Note: the PDK is modified. The flow below ran on ASAP7 with modified .lib files, in which the cells' delays, pin capacitances and power were randomly rescaled. The results are therefore not those of the original ASAP7. The other PDK files (.lef, .gds, wire RC) are unchanged.

File: src/rtl/if_fetch_pkg.sv
// if_fetch_pkg
//   Shared definitions for the instruction-fetch / next-PC stage.
//   - DEF_* : default values for the stage parameters
//   - fetch_state_e : stage FSM states (BOOT, RUN)
//   - fb_entry_t : one fetch-buffer entry {instr, pc4} at the default widths
package if_fetch_pkg;

  localparam int unsigned DEF_PC_W     = 10;
  localparam int unsigned DEF_INSTR_W  = 32;
  localparam int unsigned DEF_PC_STEP  = 4;
  localparam int unsigned DEF_RESET_PC = 0;
  localparam int unsigned DEF_FB_DEPTH = 2;

  typedef enum logic {
    BOOT = 1'b0,
    RUN  = 1'b1
  } fetch_state_e;

  typedef struct packed {
    logic [DEF_INSTR_W-1:0] instr;
    logic [DEF_PC_W-1:0]    pc4;
  } fb_entry_t;

endpackage

File: src/rtl/if_fetch_buffer.sv
// if_fetch_buffer
//   Small synchronous FIFO holding fetched {instr, pc4} entries for decode.
//   Head is read combinationally so a pushed entry is visible the cycle
//   after the push. When empty, the head outputs hold the last head seen.
// Ports:
//   clock, reset_n   : clock, asynchronous active-low reset
//   push, push_data  : write one entry (ignored when full or flushing)
//   pop              : remove head entry (ignored when empty)
//   flush            : discard all entries at the clock edge (after pop)
//   occupancy        : number of stored entries
//   empty            : occupancy == 0
//   head_data        : current head entry (last head when empty)
module if_fetch_buffer
  import if_fetch_pkg::*;
#(
  parameter int unsigned DATA_W = DEF_INSTR_W + DEF_PC_W,
  parameter int unsigned DEPTH  = DEF_FB_DEPTH,
  localparam int unsigned AW    = $clog2(DEPTH)
) (
  input  logic              clock,
  input  logic              reset_n,
  input  logic              push,
  input  logic [DATA_W-1:0] push_data,
  input  logic              pop,
  input  logic              flush,
  output logic [AW:0]       occupancy,
  output logic              empty,
  output logic [DATA_W-1:0] head_data
);

  logic [DATA_W-1:0] mem [DEPTH];

  logic [AW-1:0]     rd_ptr_q, rd_ptr_d;
  logic [AW-1:0]     wr_ptr_q, wr_ptr_d;
  logic [AW:0]       count_q, count_d;
  logic [DATA_W-1:0] last_head_q, last_head_d;
  logic              push_ok, pop_ok;

  assign empty     = (count_q == '0);
  assign occupancy = count_q;
  assign pop_ok    = pop & ~empty;
  assign push_ok   = push & ~flush & (count_q != (AW+1)'(DEPTH));
  assign head_data = empty ? last_head_q : mem[rd_ptr_q];

  always_comb begin
    rd_ptr_d    = rd_ptr_q + AW'(pop_ok);
    wr_ptr_d    = wr_ptr_q + AW'(push_ok);
    count_d     = count_q + (AW+1)'(push_ok) - (AW+1)'(pop_ok);
    last_head_d = empty ? last_head_q : mem[rd_ptr_q];
    if (flush) begin
      // Pointers realign on the post-pop read pointer so the storage
      // slot order keeps rotating naturally.
      wr_ptr_d = rd_ptr_d;
      count_d  = '0;
    end
  end

  always_ff @(posedge clock or negedge reset_n) begin
    if (!reset_n) begin
      rd_ptr_q    <= '0;
      wr_ptr_q    <= '0;
      count_q     <= '0;
      last_head_q <= '0;
    end else begin
      rd_ptr_q    <= rd_ptr_d;
      wr_ptr_q    <= wr_ptr_d;
      count_q     <= count_d;
      last_head_q <= last_head_d;
    end
  end

  // Storage needs no reset: it is only read while count_q is non-zero.
  always_ff @(posedge clock) begin
    if (push_ok) begin
      mem[wr_ptr_q] <= push_data;
    end
  end

endmodule

File: src/rtl/if_fetch_npc_stage.sv
// if_fetch_npc_stage
//   Instruction-fetch stage sitting in front of the PC register. Produces
//   the next PC every cycle, issues instruction-memory reads at pc_in,
//   buffers returned instructions with their PC+step and hands them to
//   decode over a valid/ready handshake. Redirects flush buffered and
//   in-flight fetches.
// Optional feature macro: IF_FETCH_PERF_CNT_EN (adds perf_fetched and
//   perf_redirects saturating 16-bit counters).
// Ports:
//   clock, reset_n           : clock, asynchronous active-low reset
//   pc_in / npc_out          : PC register output / next value it loads
//   imem_req/addr/gnt        : read request, address (= pc_in), same-cycle grant
//   imem_rvalid/rdata        : read data, one cycle after a grant
//   redirect_valid/target    : taken branch/jump pulse and destination
//   id_valid/ready/instr/pc4 : fetch-buffer head towards decode
module if_fetch_npc_stage
  import if_fetch_pkg::*;
#(
  parameter int unsigned PC_W     = DEF_PC_W,
  parameter int unsigned INSTR_W  = DEF_INSTR_W,
  parameter int unsigned PC_STEP  = DEF_PC_STEP,
  parameter int unsigned RESET_PC = DEF_RESET_PC,
  parameter int unsigned FB_DEPTH = DEF_FB_DEPTH
) (
  input  logic               clock,
  input  logic               reset_n,
  input  logic [PC_W-1:0]    pc_in,
  output logic [PC_W-1:0]    npc_out,
  output logic               imem_req,
  output logic [PC_W-1:0]    imem_addr,
  input  logic               imem_gnt,
  input  logic               imem_rvalid,
  input  logic [INSTR_W-1:0] imem_rdata,
  input  logic               redirect_valid,
  input  logic [PC_W-1:0]    redirect_target,
  output logic               id_valid,
  input  logic               id_ready,
  output logic [INSTR_W-1:0] id_instr,
  output logic [PC_W-1:0]    id_pc4
`ifdef IF_FETCH_PERF_CNT_EN
  ,
  output logic [15:0]        perf_fetched,
  output logic [15:0]        perf_redirects
`endif
);

  localparam int unsigned AW      = $clog2(FB_DEPTH);
  localparam int unsigned ENTRY_W = INSTR_W + PC_W;

  fetch_state_e state_q, state_d;

  logic            inflight_q, inflight_d;
  logic [PC_W-1:0] inflight_pc_q, inflight_pc_d;
  logic            drop_q, drop_d;

  logic [AW:0]        occupancy;
  logic               fb_empty;
  logic [ENTRY_W-1:0] head_data;
  logic [ENTRY_W-1:0] push_data;
  logic               push, pop, grant, redirect_fire, credit_ok;
  logic [AW+1:0]      demand, supply;

  assign imem_addr = pc_in;

  assign id_valid = (state_q == RUN) & ~fb_empty;
  assign pop      = id_valid & id_ready;
  assign id_instr = head_data[ENTRY_W-1:PC_W];
  assign id_pc4   = head_data[PC_W-1:0];

  // Credit check: occupancy + inflight - pop < FB_DEPTH, rearranged so no
  // subtraction can underflow.
  assign demand    = {1'b0, occupancy} + (AW+2)'(inflight_q);
  assign supply    = (AW+2)'(FB_DEPTH) + (AW+2)'(pop);
  assign credit_ok = (demand < supply);

  // FSM and next-PC mux
  always_comb begin
    state_d       = state_q;
    imem_req      = 1'b0;
    redirect_fire = 1'b0;
    npc_out       = PC_W'(RESET_PC);
    case (state_q)
      BOOT: begin
        // PC register has no reset; this cycle loads RESET_PC into it.
        state_d = RUN;
      end
      RUN: begin
        redirect_fire = redirect_valid;
        imem_req      = ~redirect_valid & credit_ok;
        if (redirect_valid) begin
          npc_out = redirect_target;
        end else if (imem_req & imem_gnt) begin
          npc_out = pc_in + PC_W'(PC_STEP);
        end else begin
          npc_out = pc_in;
        end
      end
    endcase
  end

  assign grant = imem_req & imem_gnt;

  // A response is kept only if it belongs to a live request and no
  // redirect arrives alongside it.
  assign push      = imem_rvalid & inflight_q & ~drop_q & ~redirect_fire;
  assign push_data = {imem_rdata, inflight_pc_q + PC_W'(PC_STEP)};

  // In-flight / drop tracking
  always_comb begin
    inflight_d    = inflight_q;
    inflight_pc_d = inflight_pc_q;
    drop_d        = drop_q;
    if (imem_rvalid) begin
      inflight_d = 1'b0;
      drop_d     = 1'b0;
    end else if (redirect_fire && inflight_q) begin
      drop_d = 1'b1;
    end
    // A new grant can coincide with the previous response (back-to-back).
    if (grant) begin
      inflight_d    = 1'b1;
      inflight_pc_d = pc_in;
      drop_d        = 1'b0;
    end
  end

  always_ff @(posedge clock or negedge reset_n) begin
    if (!reset_n) begin
      state_q       <= BOOT;
      inflight_q    <= 1'b0;
      inflight_pc_q <= '0;
      drop_q        <= 1'b0;
    end else begin
      state_q       <= state_d;
      inflight_q    <= inflight_d;
      inflight_pc_q <= inflight_pc_d;
      drop_q        <= drop_d;
    end
  end

  if_fetch_buffer #(
    .DATA_W (ENTRY_W),
    .DEPTH  (FB_DEPTH)
  ) u_fetch_buffer (
    .clock     (clock),
    .reset_n   (reset_n),
    .push      (push),
    .push_data (push_data),
    .pop       (pop),
    .flush     (redirect_fire),
    .occupancy (occupancy),
    .empty     (fb_empty),
    .head_data (head_data)
  );

`ifdef IF_FETCH_PERF_CNT_EN
  logic [15:0] perf_fetched_q, perf_fetched_d;
  logic [15:0] perf_redirects_q, perf_redirects_d;

  always_comb begin
    perf_fetched_d   = perf_fetched_q;
    perf_redirects_d = perf_redirects_q;
    if (push && (perf_fetched_q != 16'hFFFF)) begin
      perf_fetched_d = perf_fetched_q + 16'd1;
    end
    if (redirect_fire && (perf_redirects_q != 16'hFFFF)) begin
      perf_redirects_d = perf_redirects_q + 16'd1;
    end
  end

  always_ff @(posedge clock or negedge reset_n) begin
    if (!reset_n) begin
      perf_fetched_q   <= '0;
      perf_redirects_q <= '0;
    end else begin
      perf_fetched_q   <= perf_fetched_d;
      perf_redirects_q <= perf_redirects_d;
    end
  end

  assign perf_fetched   = perf_fetched_q;
  assign perf_redirects = perf_redirects_q;
`endif

endmodule

File: config.mk
export PLATFORM = asap7
export DESIGN_NAME = if_fetch_npc_stage
export DESIGN_NICKNAME = d
export VERILOG_FILES = /design/src/rtl/if_fetch_pkg.sv /design/src/rtl/if_fetch_buffer.sv /design/src/rtl/if_fetch_npc_stage.sv
export SDC_FILE = /design/constraint.sdc
export NUM_CORES = 1
export LEC_CHECK = 0
export BUFFER_PORTS_ARGS = -buffer_cell BUFx2_ASAP7_75t_R
export CAP_MARGIN = 20
export CORE_UTILIZATION = 52
export CORNER = WC
export CTS_CLUSTER_DIAMETER = 25
export DETAILED_ROUTE_END_ITERATION = 7
export PLACE_DENSITY = 0.79
export SLEW_MARGIN = 20
export SYNTH_ARGS = -nofsm -noshare
export SYNTH_HDL_FRONTEND = slang
export SYNTH_SLANG_ARGS = --single-unit
export WC_NLDM_LIB_FILES = /design/modified/asap7sc7p5t_AO_RVT_SS_nldm_211120.lib /design/modified/asap7sc7p5t_INVBUF_RVT_SS_nldm_220122.lib /design/modified/asap7sc7p5t_OA_RVT_SS_nldm_211120.lib /design/modified/asap7sc7p5t_SIMPLE_RVT_SS_nldm_211120.lib /design/modified/asap7sc7p5t_SEQ_RVT_SS_nldm_220123.lib
File: constraint.sdc
# times in ps, capacitances in fF
create_clock -name clock -period 310 [get_ports clock]
set_clock_uncertainty 10 [all_clocks]
set_input_delay 15.5 -clock clock [delete_from_list [all_inputs] [get_ports clock]]
set_output_delay 15.5 -clock clock [all_outputs]
set_load 5 [all_outputs]
File: asap7_excerpts/config.mk
# Some lines of asap7/config.mk
# The design's config.mk overrides what is set with ?=.
export DONT_USE_CELLS          = *x1p*_ASAP7* *xp*_ASAP7*
export DONT_USE_CELLS          += SDF* ICG*
export IO_PLACER_H             ?= M4
export IO_PLACER_V             ?= M5
export MIN_ROUTING_LAYER       ?= M2
export MIN_CLK_ROUTING_LAYER   ?= M4
export MAX_ROUTING_LAYER       ?= M7
File: asap7_excerpts/tech.lef
# Some lines of asap7/lef/asap7_tech_1x_201209.lef
LAYER M2
  TYPE ROUTING ;
  DIRECTION HORIZONTAL ;
  WIDTH 0.018 ;
  PITCH 0.045 0.036 ;
END M2
LAYER M3
  TYPE ROUTING ;
  DIRECTION VERTICAL ;
  PITCH 0.036 ;
  WIDTH 0.018 ;
END M3
LAYER M4
  TYPE ROUTING ;
  DIRECTION HORIZONTAL ;
  PITCH 0.048 ;
  WIDTH 0.024 ;
END M4
LAYER M5
  TYPE ROUTING ;
  DIRECTION VERTICAL ;
  PITCH 0.048 ;
  WIDTH 0.024 ;
END M5
LAYER M6
  TYPE ROUTING ;
  DIRECTION HORIZONTAL ;
  PITCH 0.064 ;
  WIDTH 0.032 ;
END M6
LAYER M7
  TYPE ROUTING ;
  DIRECTION VERTICAL ;
  PITCH 0.064 ;
  WIDTH 0.032 ;
  TYPE ROUTING ;
  DIRECTION VERTICAL ;
END M7
# Some lines of asap7/lef/asap7sc7p5t_28_R_1x_220121a.lef
SITE asap7sc7p5t
  CLASS CORE ;
  SIZE 0.054 BY 0.270 ;
END asap7sc7p5t
File: asap7_excerpts/setRC.tcl
# Some lines of asap7/setRC.tcl
# kohm/um and fF/um, for estimates until the routed wires are extracted.
set_layer_rc -layer M2 -resistance 4.62311E-02 -capacitance 1.84542E-01
set_layer_rc -layer M3 -resistance 3.63251E-02 -capacitance 1.53955E-01
set_layer_rc -layer M4 -resistance 2.03083E-02 -capacitance 1.89434E-01
set_layer_rc -layer M5 -resistance 1.93005E-02 -capacitance 1.71593E-01
set_layer_rc -layer M6 -resistance 1.18619E-02 -capacitance 1.76146E-01
set_layer_rc -layer M7 -resistance 1.25311E-02 -capacitance 1.47030E-01
set_wire_rc -signal -resistance 3.23151E-02 -capacitance 1.73323E-01
set_wire_rc -clock -resistance 5.13971E-02 -capacitance 1.44549E-01
File: asap7_excerpts/modified/cells.lib
/* Modified .lib (not the original ASAP7 values) */
/* Excerpt of the modified library that the flow read. It holds, for a selection of cell families,
   the type with the most instances after synthesis of run 1. It also covers part of the worst setup
   path after synthesis of run 1. Some of that path's arcs have their delay table, with only the
   index points near the path's slews and loads. Further tables are examples, with their first few
   index points only. Units and nominal conditions, the same in each file, are given once. Other
   cells, attributes and tables are omitted. */
/* /design/modified/asap7sc7p5t_AO_RVT_SS_nldm_211120.lib (modified) */
library (asap7sc7p5t_AO_RVT_SS_nldm_211120) {
  delay_model : table_lookup;
  capacitive_load_unit (1,ff);
  leakage_power_unit : "1pW";
  time_unit : "1ps";
  voltage_unit : "1V";
  input_threshold_pct_fall : 50;
  input_threshold_pct_rise : 50;
  nom_voltage : 0.63;
  output_threshold_pct_fall : 50;
  output_threshold_pct_rise : 50;
  slew_lower_threshold_pct_fall : 10;
  slew_lower_threshold_pct_rise : 10;
  slew_upper_threshold_pct_fall : 90;
  slew_upper_threshold_pct_rise : 90;
  lu_table_template (delay_template_7x7_x1) {
    variable_1 : input_net_transition;
    variable_2 : total_output_net_capacitance;
  }
  power_lut_template (power_template_7x7_x1) {
    variable_1 : input_transition_time;
    variable_2 : total_output_net_capacitance;
  }
  cell (AO21x1_ASAP7_75t_R) {
    area : 0.08748;
    leakage_power () {
      value : 2377.4;
    }
    pin (Y) {
      direction : output;
      function : "(A1 * A2) + (B)";
      internal_power () {
        related_pin : "B";
        when : "(!A1 * !A2)";
        rise_power (power_template_7x7_x1) {
          index_1 ("5, 10, 20");
          index_2 ("0.72, 1.44, 2.88");
          values ( \
            "0.0809161, 0.0835705, 0.0855991", \
            "0.0785722, 0.0813293, 0.0835496", \
            "0.0742627, 0.0767022, 0.0794646" \
          );
        }
      }
    }
    pin (A1) {
      direction : input;
      capacitance : 0.442475;
    }
    pin (A2) {
      direction : input;
      capacitance : 0.454297;
    }
    pin (B) {
      direction : input;
      capacitance : 0.455061;
    }
  }
  cell (AO21x2_ASAP7_75t_R) {
    area : 0.10206;
    pin (Y) {
      direction : output;
      function : "(A1 * A2) + (B)";
      timing () {
        related_pin : "A1";
        timing_sense : positive_unate;
        timing_type : combinational;
        cell_fall (delay_template_7x7_x1) {
          index_1 ("20, 40");
          index_2 ("1.44, 2.88, 5.76");
          values ( \
            "27.4666, 31.0408, 36.8773", \
            "31.7327, 35.4078, 41.0715" \
          );
        }
      }
    }
    pin (A1) {
      direction : input;
      capacitance : 0.44286;
    }
    pin (A2) {
      direction : input;
      capacitance : 0.45553;
    }
    pin (B) {
      direction : input;
      capacitance : 0.456048;
    }
  }
}
/* /design/modified/asap7sc7p5t_INVBUF_RVT_SS_nldm_220122.lib (modified) */
library (asap7sc7p5t_INVBUF_RVT_SS_nldm_211120) {
  lu_table_template (delay_template_7x7_x1) {
    variable_1 : input_net_transition;
    variable_2 : total_output_net_capacitance;
  }
  cell (BUFx2_ASAP7_75t_R) {
    area : 0.0729;
    leakage_power () {
      value : 2149.93;
    }
    pin (Y) {
      direction : output;
      function : "A";
    }
    pin (A) {
      direction : input;
      capacitance : 0.481175;
    }
  }
  cell (BUFx3_ASAP7_75t_R) {
    area : 0.08748;
    pin (Y) {
      direction : output;
      function : "A";
      timing () {
        related_pin : "A";
        timing_sense : positive_unate;
        timing_type : combinational;
        cell_fall (delay_template_7x7_x1) {
          index_1 ("20, 40");
          index_2 ("2.88, 5.76");
          values ( \
            "20.4205, 23.8695", \
            "24.646, 28.108" \
          );
        }
      }
    }
    pin (A) {
      direction : input;
      capacitance : 0.558322;
    }
  }
  cell (INVx1_ASAP7_75t_R) {
    area : 0.04374;
    leakage_power () {
      value : 693.015;
    }
    pin (Y) {
      direction : output;
      function : "!A";
    }
    pin (A) {
      direction : input;
      capacitance : 0.416712;
    }
  }
  cell (INVx3_ASAP7_75t_R) {
    area : 0.0729;
    pin (Y) {
      direction : output;
      function : "!A";
      timing () {
        related_pin : "A";
        timing_sense : negative_unate;
        timing_type : combinational;
        cell_fall (delay_template_7x7_x1) {
          index_1 ("40, 80");
          index_2 ("1.44, 2.88");
          values ( \
            "11.0717, 14.4429", \
            "14.7944, 19.4555" \
          );
        }
      }
    }
    pin (A) {
      direction : input;
      capacitance : 1.18236;
    }
  }
}
/* /design/modified/asap7sc7p5t_OA_RVT_SS_nldm_211120.lib (modified) */
library (asap7sc7p5t_OA_RVT_SS_nldm_211120) {
  lu_table_template (delay_template_7x7_x1) {
    variable_1 : input_net_transition;
    variable_2 : total_output_net_capacitance;
  }
  cell (OA211x2_ASAP7_75t_R) {
    area : 0.11664;
    leakage_power () {
      value : 2312.06;
    }
    pin (Y) {
      direction : output;
      function : "(A1 * B * C) + (A2 * B * C)";
      timing () {
        related_pin : "A2";
        timing_sense : positive_unate;
        timing_type : combinational;
        cell_fall (delay_template_7x7_x1) {
          index_1 ("10, 20, 40");
          index_2 ("1.44, 2.88");
          values ( \
            "31.004, 34.7958", \
            "32.5207, 36.3035", \
            "36.1148, 39.8972" \
          );
        }
      }
    }
    pin (A1) {
      direction : input;
      capacitance : 0.411791;
    }
    pin (A2) {
      direction : input;
      capacitance : 0.438077;
    }
    pin (B) {
      direction : input;
      capacitance : 0.332097;
    }
    pin (C) {
      direction : input;
      capacitance : 0.341392;
    }
  }
}
/* /design/modified/asap7sc7p5t_SIMPLE_RVT_SS_nldm_211120.lib (modified) */
library (asap7sc7p5t_SIMPLE_RVT_SS_nldm_211120) {
  lu_table_template (delay_template_7x7_x1) {
    variable_1 : input_net_transition;
    variable_2 : total_output_net_capacitance;
  }
  power_lut_template (power_template_7x7_x1) {
    variable_1 : input_transition_time;
    variable_2 : total_output_net_capacitance;
  }
  cell (AND2x2_ASAP7_75t_R) {
    area : 0.08748;
    leakage_power () {
      value : 2777.91;
    }
    pin (Y) {
      direction : output;
      function : "(A * B)";
      timing () {
        related_pin : "A";
        timing_sense : positive_unate;
        timing_type : combinational;
        cell_rise (delay_template_7x7_x1) {
          index_1 ("5, 10, 20");
          index_2 ("1.44, 2.88");
          values ( \
            "16.7156, 20.0673", \
            "17.558, 20.908", \
            "19.1054, 22.445" \
          );
        }
      }
    }
    pin (A) {
      direction : input;
      capacitance : 0.425121;
    }
    pin (B) {
      direction : input;
      capacitance : 0.465869;
    }
  }
  cell (NAND2x1_ASAP7_75t_R) {
    area : 0.08748;
    leakage_power () {
      value : 887.313;
    }
    pin (Y) {
      direction : output;
      function : "(!A) + (!B)";
      timing () {
        related_pin : "A";
        timing_sense : negative_unate;
        timing_type : combinational;
        cell_rise (delay_template_7x7_x1) {
          index_1 ("5, 10");
          index_2 ("0.72, 1.44");
          values ( \
            "16.9077, 22.269", \
            "18.7649, 24.1722" \
          );
        }
      }
      internal_power () {
        related_pin : "B";
        rise_power (power_template_7x7_x1) {
          index_1 ("5, 10");
          index_2 ("0.72, 1.44");
          values ( \
            "0.134706, 0.138919", \
            "0.129173, 0.134449" \
          );
        }
      }
    }
    pin (A) {
      direction : input;
      capacitance : 0.702923;
    }
    pin (B) {
      direction : input;
      capacitance : 0.702577;
    }
  }
  cell (NOR2x1_ASAP7_75t_R) {
    area : 0.08748;
    leakage_power () {
      value : 2042.32;
    }
    pin (Y) {
      direction : output;
      function : "(!A * !B)";
      timing () {
        related_pin : "A";
        timing_sense : negative_unate;
        timing_type : combinational;
        cell_rise (delay_template_7x7_x1) {
          index_1 ("5, 10");
          index_2 ("0.72, 1.44, 2.88");
          values ( \
            "9.62184, 12.8304, 19.1775", \
            "10.748, 13.9804, 20.3536" \
          );
        }
      }
    }
    pin (A) {
      direction : input;
      capacitance : 0.770968;
    }
    pin (B) {
      direction : input;
      capacitance : 0.783636;
    }
  }
  cell (OR3x1_ASAP7_75t_R) {
    area : 0.08748;
    leakage_power () {
      value : 1502.17;
    }
    pin (Y) {
      direction : output;
      function : "(A) + (B) + (C)";
    }
    pin (A) {
      direction : input;
      capacitance : 0.433851;
    }
    pin (B) {
      direction : input;
      capacitance : 0.403613;
    }
    pin (C) {
      direction : input;
      capacitance : 0.404025;
    }
  }
  cell (OR4x2_ASAP7_75t_R) {
    area : 0.11664;
    pin (Y) {
      direction : output;
      function : "(A) + (B) + (C) + (D)";
      timing () {
        related_pin : "D";
        timing_sense : positive_unate;
        timing_type : combinational;
        cell_fall (delay_template_7x7_x1) {
          index_1 ("10, 20, 40");
          index_2 ("1.44, 2.88");
          values ( \
            "78.0702, 86.0716", \
            "80.0901, 88.0843", \
            "83.4997, 91.4854" \
          );
        }
      }
    }
    pin (A) {
      direction : input;
      capacitance : 0.4364;
    }
    pin (B) {
      direction : input;
      capacitance : 0.401137;
    }
    pin (C) {
      direction : input;
      capacitance : 0.399263;
    }
    pin (D) {
      direction : input;
      capacitance : 0.413395;
    }
  }
  cell (TIEHIx1_ASAP7_75t_R) {
    area : 0.04374;
    leakage_power () {
      value : 1.76049;
    }
    pin (H) {
      direction : output;
      function : "1";
    }
  }
  cell (XNOR2x2_ASAP7_75t_R) {
    area : 0.16038;
    leakage_power () {
      value : 2820.77;
    }
    pin (Y) {
      direction : output;
      function : "(A * B) + (!A * !B)";
      timing () {
        related_pin : "A";
        timing_sense : positive_unate;
        timing_type : combinational;
        when : "B";
        cell_rise (delay_template_7x7_x1) {
          index_1 ("5, 10, 20");
          index_2 ("1.44, 2.88");
          values ( \
            "24.4917, 29.0116", \
            "25.5081, 30.0297", \
            "27.5114, 32.0247" \
          );
        }
      }
    }
    pin (A) {
      direction : input;
      capacitance : 0.793928;
    }
    pin (B) {
      direction : input;
      capacitance : 0.755736;
    }
  }
}
/* /design/modified/asap7sc7p5t_SEQ_RVT_SS_nldm_220123.lib (modified) */
library (asap7sc7p5t_SEQ_RVT_SS_nldm_220123) {
  lu_table_template (delay_template_7x7) {
    variable_1 : input_net_transition;
    variable_2 : total_output_net_capacitance;
  }
  power_lut_template (passive_power_template_7x1) {
    variable_1 : input_transition_time;
  }
  cell (DFFASRHQNx1_ASAP7_75t_R) {
    area : 0.37908;
    pin (QN) {
      direction : output;
      function : "IQN";
      timing () {
        related_pin : "CLK";
        timing_sense : non_unate;
        timing_type : rising_edge;
        cell_rise (delay_template_7x7) {
          index_1 ("5, 10, 20");
          index_2 ("1.44, 2.88, 5.76, 11.52");
          values ( \
            "65.1627, 75.679, 93.0844, 123.343", \
            "66.6109, 77.1242, 94.529, 124.79", \
            "69.5173, 80.0319, 97.4368, 127.695" \
          );
        }
      }
    }
    pin (CLK) {
      direction : input;
      capacitance : 0.407943;
    }
    pin (D) {
      direction : input;
      capacitance : 0.496142;
    }
    pin (RESETN) {
      direction : input;
      capacitance : 0.661783;
    }
    pin (SETN) {
      direction : input;
      capacitance : 0.964825;
    }
    ff (IQN,IQNN) {
      clear : "!SETN";
      clocked_on : "CLK";
      next_state : "!D";
      preset : "!RESETN";
    }
  }
  cell (DFFHQNx1_ASAP7_75t_R) {
    area : 0.2916;
    leakage_power () {
      value : 2707.49;
    }
    pin (QN) {
      direction : output;
      function : "IQN";
    }
    pin (CLK) {
      direction : input;
      capacitance : 0.41984;
      internal_power () {
        when : "(!D * !QN)";
        fall_power (passive_power_template_7x1) {
          index_1 ("5, 10");
          values ( \
            "0.383607, 0.381819" \
          );
        }
      }
    }
    pin (D) {
      direction : input;
      capacitance : 0.493242;
    }
    ff (IQN,IQNN) {
      clocked_on : "CLK";
      next_state : "!D";
    }
  }
}
(results with the modified .lib)
---- Use of the excerpt's cells after synthesis of run 1 ----
instances and area
  library cell      number  total area (sq um)
  AO21x1            119     10.410
  INVx1             99      4.330
  DFFHQNx1          84      24.494
  NAND2x1           68      5.949
  DFFASRHQNx1       59      22.366
  AND2x2            56      4.899
  BUFx2             52      3.791
  OA211x2           45      5.249
  NOR2x1            35      3.062
  OR3x1             8       0.700
  XNOR2x2           6       0.962
  OR4x2             1       0.117
  AO21x2            1       0.102
  BUFx3             1       0.087
  INVx3             1       0.073
  TIEHIx1           1       0.044
  other types (15)  72      8.019
  total             708     94.653

---- Worst setup path after synthesis of run 1, arc by arc ----
OpenSTA, ideal clock, no wires.
launch
  path type ............................... reg2out
  clock arrival at the launching flip-flop .. 0.0 ps
arcs
  library cell  timing arc  edge in and out  input transition (ps)  fanout  output load (fF)  arc delay (ps)
  DFFASRHQNx1   CLK to QN   rise to rise     0.0                    7       4.84              86.1
  INVx3         A to Y      rise to fall     69.0                   4       2.02              15.5
  OR4x2         D to Y      fall to fall     16.5                   5       2.84              87.1
  AO21x2        A1 to Y     fall to fall     39.0                   5       2.93              35.3
  OA211x2       A2 to Y     fall to fall     17.0                   1       0.44              29.4
  OR4x1         A to Y      fall to fall     12.0                   1       0.56              54.0
  BUFx3         A to Y      fall to fall     22.5                   1       5.00              23.5
at the end point
  arrival time ............................ 331.0 ps
  required time ........................... 284.5 ps
  slack ................................... -46.5 ps

(results with the modified .lib)
==> results.json, run 1 <==
{
  "crit_top_cell": "BUFx6f",
  "required_ps": 285,
  "drc": 0,
  "crit_buf_inv": 4,
  "final_nets": 1148,
  "layout-drive-gt1-share": 0.504,
  "fmax_ghz": 2.56,
  "grt_pass1_wl_mm": 3.36,
  "worst_setup_path_start_kind": "register",
  "path_cells": "INVx3, OR4x2, AO21x2, BUFx3, BUFx6f, OR3x1, AND3x2, BUFx6f",
  "p_leak_uw": 1.77,
  "period_share": 1.26,
  "rsz0062_at_grt": "yes",
  "htreeDepth": 4,
  "syn_area_um2": 94.7,
  "clock_path_buffers": 2,
  "gr-total-overflow": 0,
  "final_cell_mix": "236 x BUFx2, 119 x AO21x1, 102 x INVx1",
  "final_common_cell": "BUFx2",
  "io_pins": 122,
  "synth-seq-cells": 143,
  "die_x_um": 15.5,
  "place_congestion": 0.539,
  "vias": 7551,
  "finalCriticalPeriod_ps": 391,
  "maxCapViolCount": 0,
  "synth_ff_type": "DFFHQNx1",
  "cts_tree": "done",
  "grt_max_degree": 75,
  "fillCellCount": 769,
  "cellPowerDensity_mw_per_mm2": 17400,
  "r2r_start": "u_fetch_buffer.occupancy[0]",
  "place_ws_ps": -8.40,
  "cpMaxStageDelayCell": "OR4x2",
  "fin_area_um2": 134,
  "die_h_um": 15.5,
  "slowest_delay_ps": 73,
  "synth_seq_area_share": 0.495,
  "ir_drop_v": 0.00565,
  "routed_wl_mm": 2.16,
  "hold-worst-slack_ps": 2.16,
  "ys.warnings.count": 1,
  "area_growth_pct": 41.3,
  "slew_violations": 0,
  "tightest_slew_ps": 179,
  "hold_path.class": "in -> async",
  "post-dp-hpwl_mm": 1.20,
  "startpoint": "u_fetch_buffer.occupancy[0]",
  "grt_pass1_vias": 7295,
  "grt_use_total": 0.106,
  "crit_type": "reg -> out",
  "wire_per_inst_um": 1.80,
  "multi_input_area_um2": 41.0,
  "cts-root-buf": "BUFx4",
  "grt.busiest_layer": "M2",
  "grt_use_m4": 0.0375,
  "synthArstFlopShare": 0.413,
  "die_area_um2": 240,
  "dr.pass1.iters": 4,
  "via_per_inst": 6.29,
  "diodes": 0,
  "cts.sinks": 143,
  "numPortBuffers": 121,
  "outcome": "finished with violations",
  "clkTransAtPathRegs_ps": 12,
  "finalSetupViolCount": 62,
  "tns_ps": -2015,
  "layout_setup_ws_ps": -80.9,
  "hold_viol_final": 0,
  "slew_headroom": 0.441,
  "crit_arrival_ps": 365,
  "end_kind": "output port",
  "ys_types": 31,
  "core_um2": 178,
  "start_util": 0.532,
  "clock_latency_ps": 69,
  "grt_util_m3": 0.221,
  "violations": "setup timing",
  "seq_area_um2": 46.9,
  "syn_avg_cell_area_um2": 0.134,
  "syn_inst": 708,
  "cts_buffers": 17,
  "grtUsagem2": 0.226,
  "cp_max_fo": 4,
  "ant_nets": 0,
  "rows": 49,
  "drt_iter0_drc": 228,
  "post_dp_cell_area_um2": 108,
  "critPathTopFamily": "simple AND/OR/NAND/NOR gates"
}
flip-flops by register name, summed over array words and instances (netlist names):
signal,flops
u_fetch_buffer.mem,84
u_fetch_buffer.last_head_q,42
inflight_pc_q,10
u_fetch_buffer.occupancy,2
drop_q,1
inflight_q,1
state_q,1
u_fetch_buffer.rd_ptr_q,1
u_fetch_buffer.wr_ptr_q,1
path summary, 6_finish.rpt:
path                       slack (ps)                             end  cells after the start
max                               -81                      npc_out[7]                      8
min                                 2  u_fetch_buffer.last_head_q[13]                      4
max reg2reg                        -6                inflight_pc_q[7]                      8
min reg2reg                        48        u_fetch_buffer.mem[0][0]                      1
max in group asynchronous         234     u_fetch_buffer.occupancy[0]                      4
min in group clock                  3       u_fetch_buffer.mem[1][17]                      5
power by group:
| group | switching [µW] | internal (µW) |
|---|---|---|
| sequential | 83.6 | 658 |
| clock | 156 | 216 |
| combinational | 592 | 625 |
cell usage after synthesis, types with 2 or more instances:
cell type	instances	area, µm²
OAI21x1	4	0.467
OA31x2	3	0.656
OA211x2	45	5.25
OR2x2	2	0.175
NAND2x1	68	5.95
AO22x1	2	0.262
AO221x1	2	0.292
OA21x2	27	2.76
BUFx2	52	3.79
OR4x1	2	0.204
INVx1	99	4.33
DFFHQNx1	84	24.5
AND4x1	3	0.306
AO21x1	119	10.4
AND2x2	56	4.90
XNOR2x2	6	0.962
DFFASRHQNx1	59	22.4
AO32x1	2	0.233
AND3x1	14	1.22
NOR2x1	35	3.06
XOR2x2	3	0.481
OR3x1	8	0.700
AOI21x1	5	0.583
logic make-up after synthesis:
family                    after synthesis  share of synthesized area
AOI/OAI and AO/OA                     211                      0.224
xor gates and xnor gates                9                     0.0152
buffers and inverters                 153                     0.0875
DFF                                   143                      0.495
other                                   1                   0.000462
and+or+nand+nor                       191                      0.178
final cells by class:
type	instances	area share
clock buffer	23	0.0361
clock inverter	9	0.00480
multi-input combinational	411	0.306
tap	98	0.0214
sequential	143	0.350
inverter	100	0.0329
tie	60	0.0196
timing repair buffer	357	0.228
per-layer routing:
layer  vias up  part of all wire  wire length (µm)
M7           -                 0                 0
M6           0                 0                 0
M5           0             0.029                63
M4          70              0.11               238
M3         461              0.52              1110
M2        4025              0.34               745
M1        2995                 -                 -
through the flow:
stage          utilization  total power [µW]  std cells
2_1_floorplan            -              1530        767
3_3_place_gp         0.608              1700        966
3_5_place_dp         0.608              1710        966
4_1_cts              0.727              2260       1171
5_1_grt              0.752              2410       1201
6_report             0.752              2330       1201
worst min-delay path, cell delays in order:
cell,delay [ps]
BUFx2,11
BUFx2,13
BUFx2,13
BUFx3,62
repair_timing:
item,in CTS,in global routing
hold buffers,158,9
gates resized for setup,100,44
setup buffers,12,23
pin swaps,14,7
setup endpoints to repair,52,134
endpoints found under the hold margin,138,11
cloned,3,5
Note: power is estimated with default switching activity, not from simulation.
==> run 2, diff against run 1 <==
--- a/config.mk
+++ b/config.mk
@@ -11,7 +11,7 @@
 export CORNER = WC
 export CTS_CLUSTER_DIAMETER = 25
 export DETAILED_ROUTE_END_ITERATION = 7
-export PLACE_DENSITY = 0.79
+export PLACE_DENSITY = 0.76
 export SLEW_MARGIN = 20
 export SYNTH_ARGS = -nofsm -noshare
 export SYNTH_HDL_FRONTEND = slang
(results with the modified .lib)
==> run 2 against run 1 <==
  * Clock-buffer cell count decreased by 4
  * Utilization decreased by 0.82 points
  * Sequential power about the same
  * The flow still finishes with violations (setup timing)
  * Final cell count decreased by 0.58%
==> results.json, run 2 (same netlist as run 1, synthesis figures left out) <==
{
  "start_util": 0.532,
  "crit_type": "reg -> out",
  "grt_use_total": 0.105,
  "grt_pass1_wl_mm": 3.35,
  "gr-total-overflow": 0,
  "layout_setup_ws_ps": -80.0,
  "top_register": "u_fetch_buffer.mem",
  "clock_path_buffers": 2,
  "tns_ps": -1623,
  "largest_reg_flops": 84,
  "clock_latency_ps": 68,
  "hold_viol_final": 0,
  "required_ps": 285,
  "ir_drop_v": 0.00538,
  "htreeDepth": 4,
  "crit_arrival_ps": 364,
  "post_dp_cell_area_um2": 108,
  "wire_per_inst_um": 1.81,
  "hold_path.class": "in -> reg",
  "post-dp-hpwl_mm": 1.26,
  "via_per_inst": 6.43,
  "ant_nets": 0,
  "fin_area_um2": 132,
  "numPortBuffers": 121,
  "vias": 7679,
  "place_congestion": 0.554,
  "fillCellCount": 783,
  "dr_wl_m3_mm": 1.13,
  "final_cell_mix": "235 x BUFx2, 119 x AO21x1, 100 x INVx1",
  "worst_setup_path_start_kind": "register",
  "io_pins": 122,
  "tightest_slew_ps": 128,
  "drt-m2-wl_um": 723,
  "violations": "setup timing",
  "cts.sinks": 143,
  "path_cells": "INVx3, OR4x2, AO21x2, OA211x2, OR4x1, BUFx3",
  "clock_power_share": 0.158,
  "fmax_ghz": 2.56,
  "layout-drive-gt1-share": 0.493,
  "rows": 49,
  "finalCriticalPeriod_ps": 390,
  "power_switching_uw": 837,
  "period_share": 1.26,
  "pwr-share-seq": 0.322,
  "slew_violations": 0,
  "end_kind": "output port",
  "m4_length_um": 240,
  "r2r_slack_ps": -5,
  "cts_buffers": 17,
  "clkTransAtPathRegs_ps": 13,
  "final_nets": 1141,
  "die_area_um2": 240,
  "switching_share": 0.365,
  "diodes": 0,
  "finalSetupViolCount": 60,
  "area_growth_pct": 39.7,
  "routed_wl_mm": 2.16,
  "die_x_um": 15.5,
  "dr.pass1.iters": 4,
  "cts-root-buf": "BUFx4",
  "drt_iter0_drc": 195,
  "p_comb_frac": 0.520,
  "die_h_um": 15.5,
  "cpMaxStageDelayCell": "OR4x2",
  "seq_area_um2": 46.9,
  "slew_headroom": 0.599,
  "grt_pass1_vias": 7272,
  "internal_power_uw": 1460,
  "grt_max_degree": 62,
  "cellPowerDensity_mw_per_mm2": 17300,
  "multi_input_area_um2": 40.4,
  "cts_tree": "done",
  "maxCapViolCount": 0,
  "largest_registers": "u_fetch_buffer.mem: 84 flops, u_fetch_buffer.last_head_q: 42 flops, inflight_pc_q: 10 flops",
  "outcome": "finished with violations",
  "final_common_cell": "BUFx2",
  "core_um2": 178,
  "cp_max_fo": 2,
  "drc": 0,
  "p_leak_uw": 1.69,
  "rsz0062_at_grt": "yes",
  "slowest_delay_ps": 73
}
==> run 2: repair_timing <==
item	4_1_cts	5_1_grt
hold endpoints to repair	108	9
gates resized for setup	50	61
hold buffers	158	8
setup endpoints to repair	53	62
setup buffers	2	25
gates cloned	1	6
pin swaps	8	5
==> run 2: final timing paths <==
kind	depth (start not counted)	to	from
max	6	npc_out[9]	u_fetch_buffer.occupancy[0]
min	5	u_fetch_buffer.mem[1][18]	imem_rdata[8]
max reg2reg	8	inflight_pc_q[9]	u_fetch_buffer.occupancy[0]
min reg2reg	1	u_fetch_buffer.mem[0][0]	u_fetch_buffer.mem[0][0]
max in group asynchronous	5	u_fetch_buffer.last_head_q[33]	reset_n
min in group asynchronous	5	u_fetch_buffer.last_head_q[13]	reset_n
==> run 2: area by class of cell <==
cell class,instances,area share
flip-flops and latches,143,0.354
multi-input cells,411,0.306
well taps,98,0.0216
clock buffers,19,0.0308
inverters,100,0.0333
tie cells,60,0.0198
clock inverters,13,0.0151
repair buffers,350,0.219
==> run 2: worst max-delay path, delay by kind of cell, from the launching register on <==
| family | cells | cell delay, ps |
|---|---|---|
| flops | 1 | 72 |
| simple gates | 2 | 129 |
| compound gates | 2 | 59 |
| buf+inv | 2 | 34 |
==> run 2: stage by stage <==
| stage | util | power (µW) | worst slack (ps) | instances | hold slack, ps |
|---|---|---|---|---|---|
| after CTS | 0.713 | 2180 | -77.6 | 1155 | 0.0547 |
| after detailed placement | 0.607 | 1720 | -6.26 | 962 | 14.7 |
| after global placement | 0.607 | 1700 | -6.55 | 962 | 14.0 |
| after global routing | 0.743 | 2370 | -89.4 | 1194 | 0.0586 |
| after floorplan | - | 1530 | -41.8 | 767 | -16.5 |
| final | 0.743 | 2290 | -80.0 | 1194 | 1.88 |
==> run 2: per-layer routing <==
layer | global-route usage | vias to the layer above | part of all wire
M7 | 0 | - | 0
M6 | 0 | 0 | 0
M5 | 0.0294 | 0 | 0.029
M4 | 0.0347 | 83 | 0.11
M3 | 0.226 | 514 | 0.52
M2 | 0.220 | 4101 | 0.33
M1 | - | 2981 | -
==> run 2: power groups by stage <==
stage | combinational [µW] | sequential [µW] | clock [µW]
floorplan | 790 | 736 | 0
global placement | 963 | 739 | 0
detailed placement | 976 | 744 | 0
CTS | 1080 | 738 | 363
global route | 1240 | 751 | 377
finish | 1190 | 740 | 362
==> run 3, diff against run 2 <==
--- a/config.mk
+++ b/config.mk
@@ -5,13 +5,14 @@
 export SDC_FILE = /design/constraint.sdc
 export NUM_CORES = 1
 export LEC_CHECK = 0
+export ABC_AREA = 1
 export BUFFER_PORTS_ARGS = -buffer_cell BUFx2_ASAP7_75t_R
 export CAP_MARGIN = 20
 export CORE_UTILIZATION = 52
 export CORNER = WC
 export CTS_CLUSTER_DIAMETER = 25
 export DETAILED_ROUTE_END_ITERATION = 7
-export PLACE_DENSITY = 0.76
+export PLACE_DENSITY = 0.75
 export SLEW_MARGIN = 20
 export SYNTH_ARGS = -nofsm -noshare
 export SYNTH_HDL_FRONTEND = slang
(results with the modified .lib)
==> run 3 against run 2 <==
  * The run still ends with setup timing unresolved
  * Combinational power up 16%
  * Synthesized area up 3.3%
  * Largest cell class unchanged
  * Synthesized cell count down 4.0%
  * Routed wire length down 2.4%
  * Cell area up 1.0%
  * Highest routed layer unchanged
  * Total power up 10%
  * Fmax up 24%
  * Register-to-register slack better by 17 ps
  * Critical path depth up 2
  * Critical path type unchanged
  * Sequential cell count unchanged
==> results.json, run 3 <==
{
  "outcome": "finished with violations",
  "violations": "setup timing",
  "finalCriticalPeriod_ps": 316,
  "grt_pass1_vias": 7197,
  "syn_inst": 680,
  "ant_nets": 0,
  "worst_setup_path_start_kind": "register",
  "synthTopCellsByArea": "DFFHQNx1 25%, DFFASRHQNx1 23%, NOR2x1 11%",
  "io_pins": 122,
  "rows": 50,
  "dr_wl_m3_mm": 1.08,
  "crit_arrival_ps": 290,
  "synth-seq-cells": 143,
  "final_nets": 1125,
  "fmax_ghz": 3.17,
  "core_um2": 184,
  "die_h_um": 15.7,
  "layout_setup_ws_ps": -5.54,
  "hold_path.class": "in -> reg",
  "fin_area_um2": 134,
  "layout-drive-gt1-share": 0.485,
  "power_uw": 2530,
  "required_ps": 285,
  "largest_registers": "u_fetch_buffer.mem: 84 flops, u_fetch_buffer.last_head_q: 42 flops, inflight_pc_q: 10 flops",
  "drt_iter0_drc": 114,
  "yosysMostFrequentCell": "NOR2x1",
  "drt-m2-wl_um": 735,
  "diodes": 0,
  "hold_viol_final": 0,
  "dr.max_layer_used": "M5",
  "die_area_um2": 247,
  "synth_common_cells": "118 x NOR2x1, 84 x DFFHQNx1, 82 x INVx1",
  "grt_max_degree": 60,
  "synth_top_area_cell": "DFFHQNx1",
  "wire_per_inst_um": 1.79,
  "clock_path_buffers": 2,
  "drc": 0,
  "syn_avg_cell_area_um2": 0.144,
  "post_dp_cell_area_um2": 108,
  "top_register": "u_fetch_buffer.mem",
  "placed_cells": 924,
  "htreeDepth": 4,
  "area_growth_pct": 36.7,
  "cellPowerDensity_mw_per_mm2": 19000,
  "path_cells": "BUFx3, NAND2x2, BUFx6f, BUFx6f, BUFx12f, OA21x2, AOI22x1, BUFx3",
  "syn_area_um2": 97.7,
  "final_cells": 1180,
  "die_x_um": 15.7,
  "cts_buffers": 17,
  "synthArstFlopShare": 0.413,
  "clkTransAtPathRegs_ps": 12,
  "period_share": 1.02,
  "place_congestion": 0.568,
  "cts-root-buf": "BUFx4",
  "start_util": 0.530,
  "slowest_delay_ps": 64,
  "grt_pass1_wl_mm": 3.29,
  "end_kind": "output port",
  "ys_types": 33,
  "cpMaxStageDelayCell": "DFFASRHQNx1",
  "crit_buf_inv": 5,
  "gr-total-overflow": 0,
  "tns_ps": -65.5,
  "cp_max_fo": 8,
  "clock_latency_ps": 69,
  "netlist.area_leader.share": 0.251,
  "slew_headroom": 0.717,
  "via_per_inst": 6.28,
  "p_leak_uw": 1.69,
  "maxCapViolCount": 0,
  "vias": 7415,
  "post-dp-hpwl_mm": 1.23,
  "tightest_slew_ps": 90.5,
  "dr.pass1.iters": 4,
  "crit_type": "reg -> out",
  "routed_wl_mm": 2.11,
  "ys.warnings.count": 1,
  "final_cell_mix": "259 x BUFx2, 118 x NOR2x1, 84 x INVx1, 84 x DFFHQNx1, 69 x BUFx3",
  "cts.sinks": 143,
  "cts_tree": "done",
  "m4_length_um": 228,
  "hold-worst-slack_ps": 3.88,
  "ir_drop_v": 0.00670,
  "critPathTopFamily": "buffers and inverters",
  "rsz0062_at_grt": "yes",
  "slew_violations": 0,
  "synth_ff_type": "DFFHQNx1",
  "finalSetupViolCount": 27,
  "largest_reg_flops": 84,
  "synth_seq_area_share": 0.479,
  "final_common_cell": "BUFx2",
  "numPortBuffers": 121,
  "grt_use_total": 0.101
}
==> run 3: worst paths after layout <==
path	from	endpoint	slack [ps]	depth (start not counted)
worst max-delay path	u_fetch_buffer.occupancy[0]	id_instr[12]	-6	8
worst min-delay path	imem_rdata[31]	u_fetch_buffer.mem[0][41]	4	5
worst max register to register	state_q	u_fetch_buffer.mem[0][30]	11	9
worst min register to register	u_fetch_buffer.last_head_q[32]	u_fetch_buffer.last_head_q[32]	48	1
max in group asynchronous	reset_n	inflight_pc_q[6]	231	7
min in group asynchronous	reset_n	u_fetch_buffer.last_head_q[35]	17	7
==> run 3: layout make-up <==
class / instances / area, µm²
multi-input cells: 399 / 41.5
clock inverters: 12 / 0.700
fillers: 848 / 50.8
well taps: 100 / 2.92
flip-flops and latches: 143 / 46.9
clock buffers: 20 / 4.36
tie cells: 60 / 2.62
inverters: 88 / 4.02
repair buffers: 358 / 30.6
==> run 3: logic make-up after synthesis <==
group                     Yosys count  share of synthesized area
AOI/OAI and AO/OA                 237                      0.268
xor gates and xnor gates            7                     0.0116
buffers and inverters             138                      0.100
DFF                               143                      0.479
other                               1                   0.000447
and+or+nand+nor                   154                      0.141
==> run 3: power breakdown <==
group / switching, µW / internal, µW / total (µW)
logic: 663 / 715 / 1380
registers: 118 / 685 / 803
clock network: 150 / 201 / 351
==> run 3: through the flow <==
| stage | setup slack [ps] | utilization |
|---|---|---|
| final | -5.54 | 0.724 |
| after global routing | -19.2 | 0.724 |
| after CTS | -5.93 | 0.693 |
| after detailed placement | 26.7 | 0.585 |
| after global placement | 31.4 | 0.585 |
| after floorplan | 14.6 | - |
==> run 3: metal layers <==
layer | global-route usage | vias up
M1 | - | 2935
M2 | 0.208 | 3965
M3 | 0.216 | 443
M4 | 0.0441 | 72
M5 | 0.0250 | 0
M6 | 0 | 0
M7 | 0 | -
==> run 3: repair_timing <==
action	in CTS	in global routing
setup buffers	10	13
hold endpoints to repair	105	61
hold buffers	181	7
resized for setup	33	69
pin swaps	8	20
setup endpoints to repair	50	50
gates cloned	1	10
==> run 3: worst register-to-register path: stages (launching register included) <==
cell and delay (ps):
DFFASRHQNx1 75, BUFx3 23, NOR2x2 14, INVx2 12, OA21x2 23, AND3x1 33, BUFx6f 30, NOR2x1 30
AO21x2 26, BUFx2 16
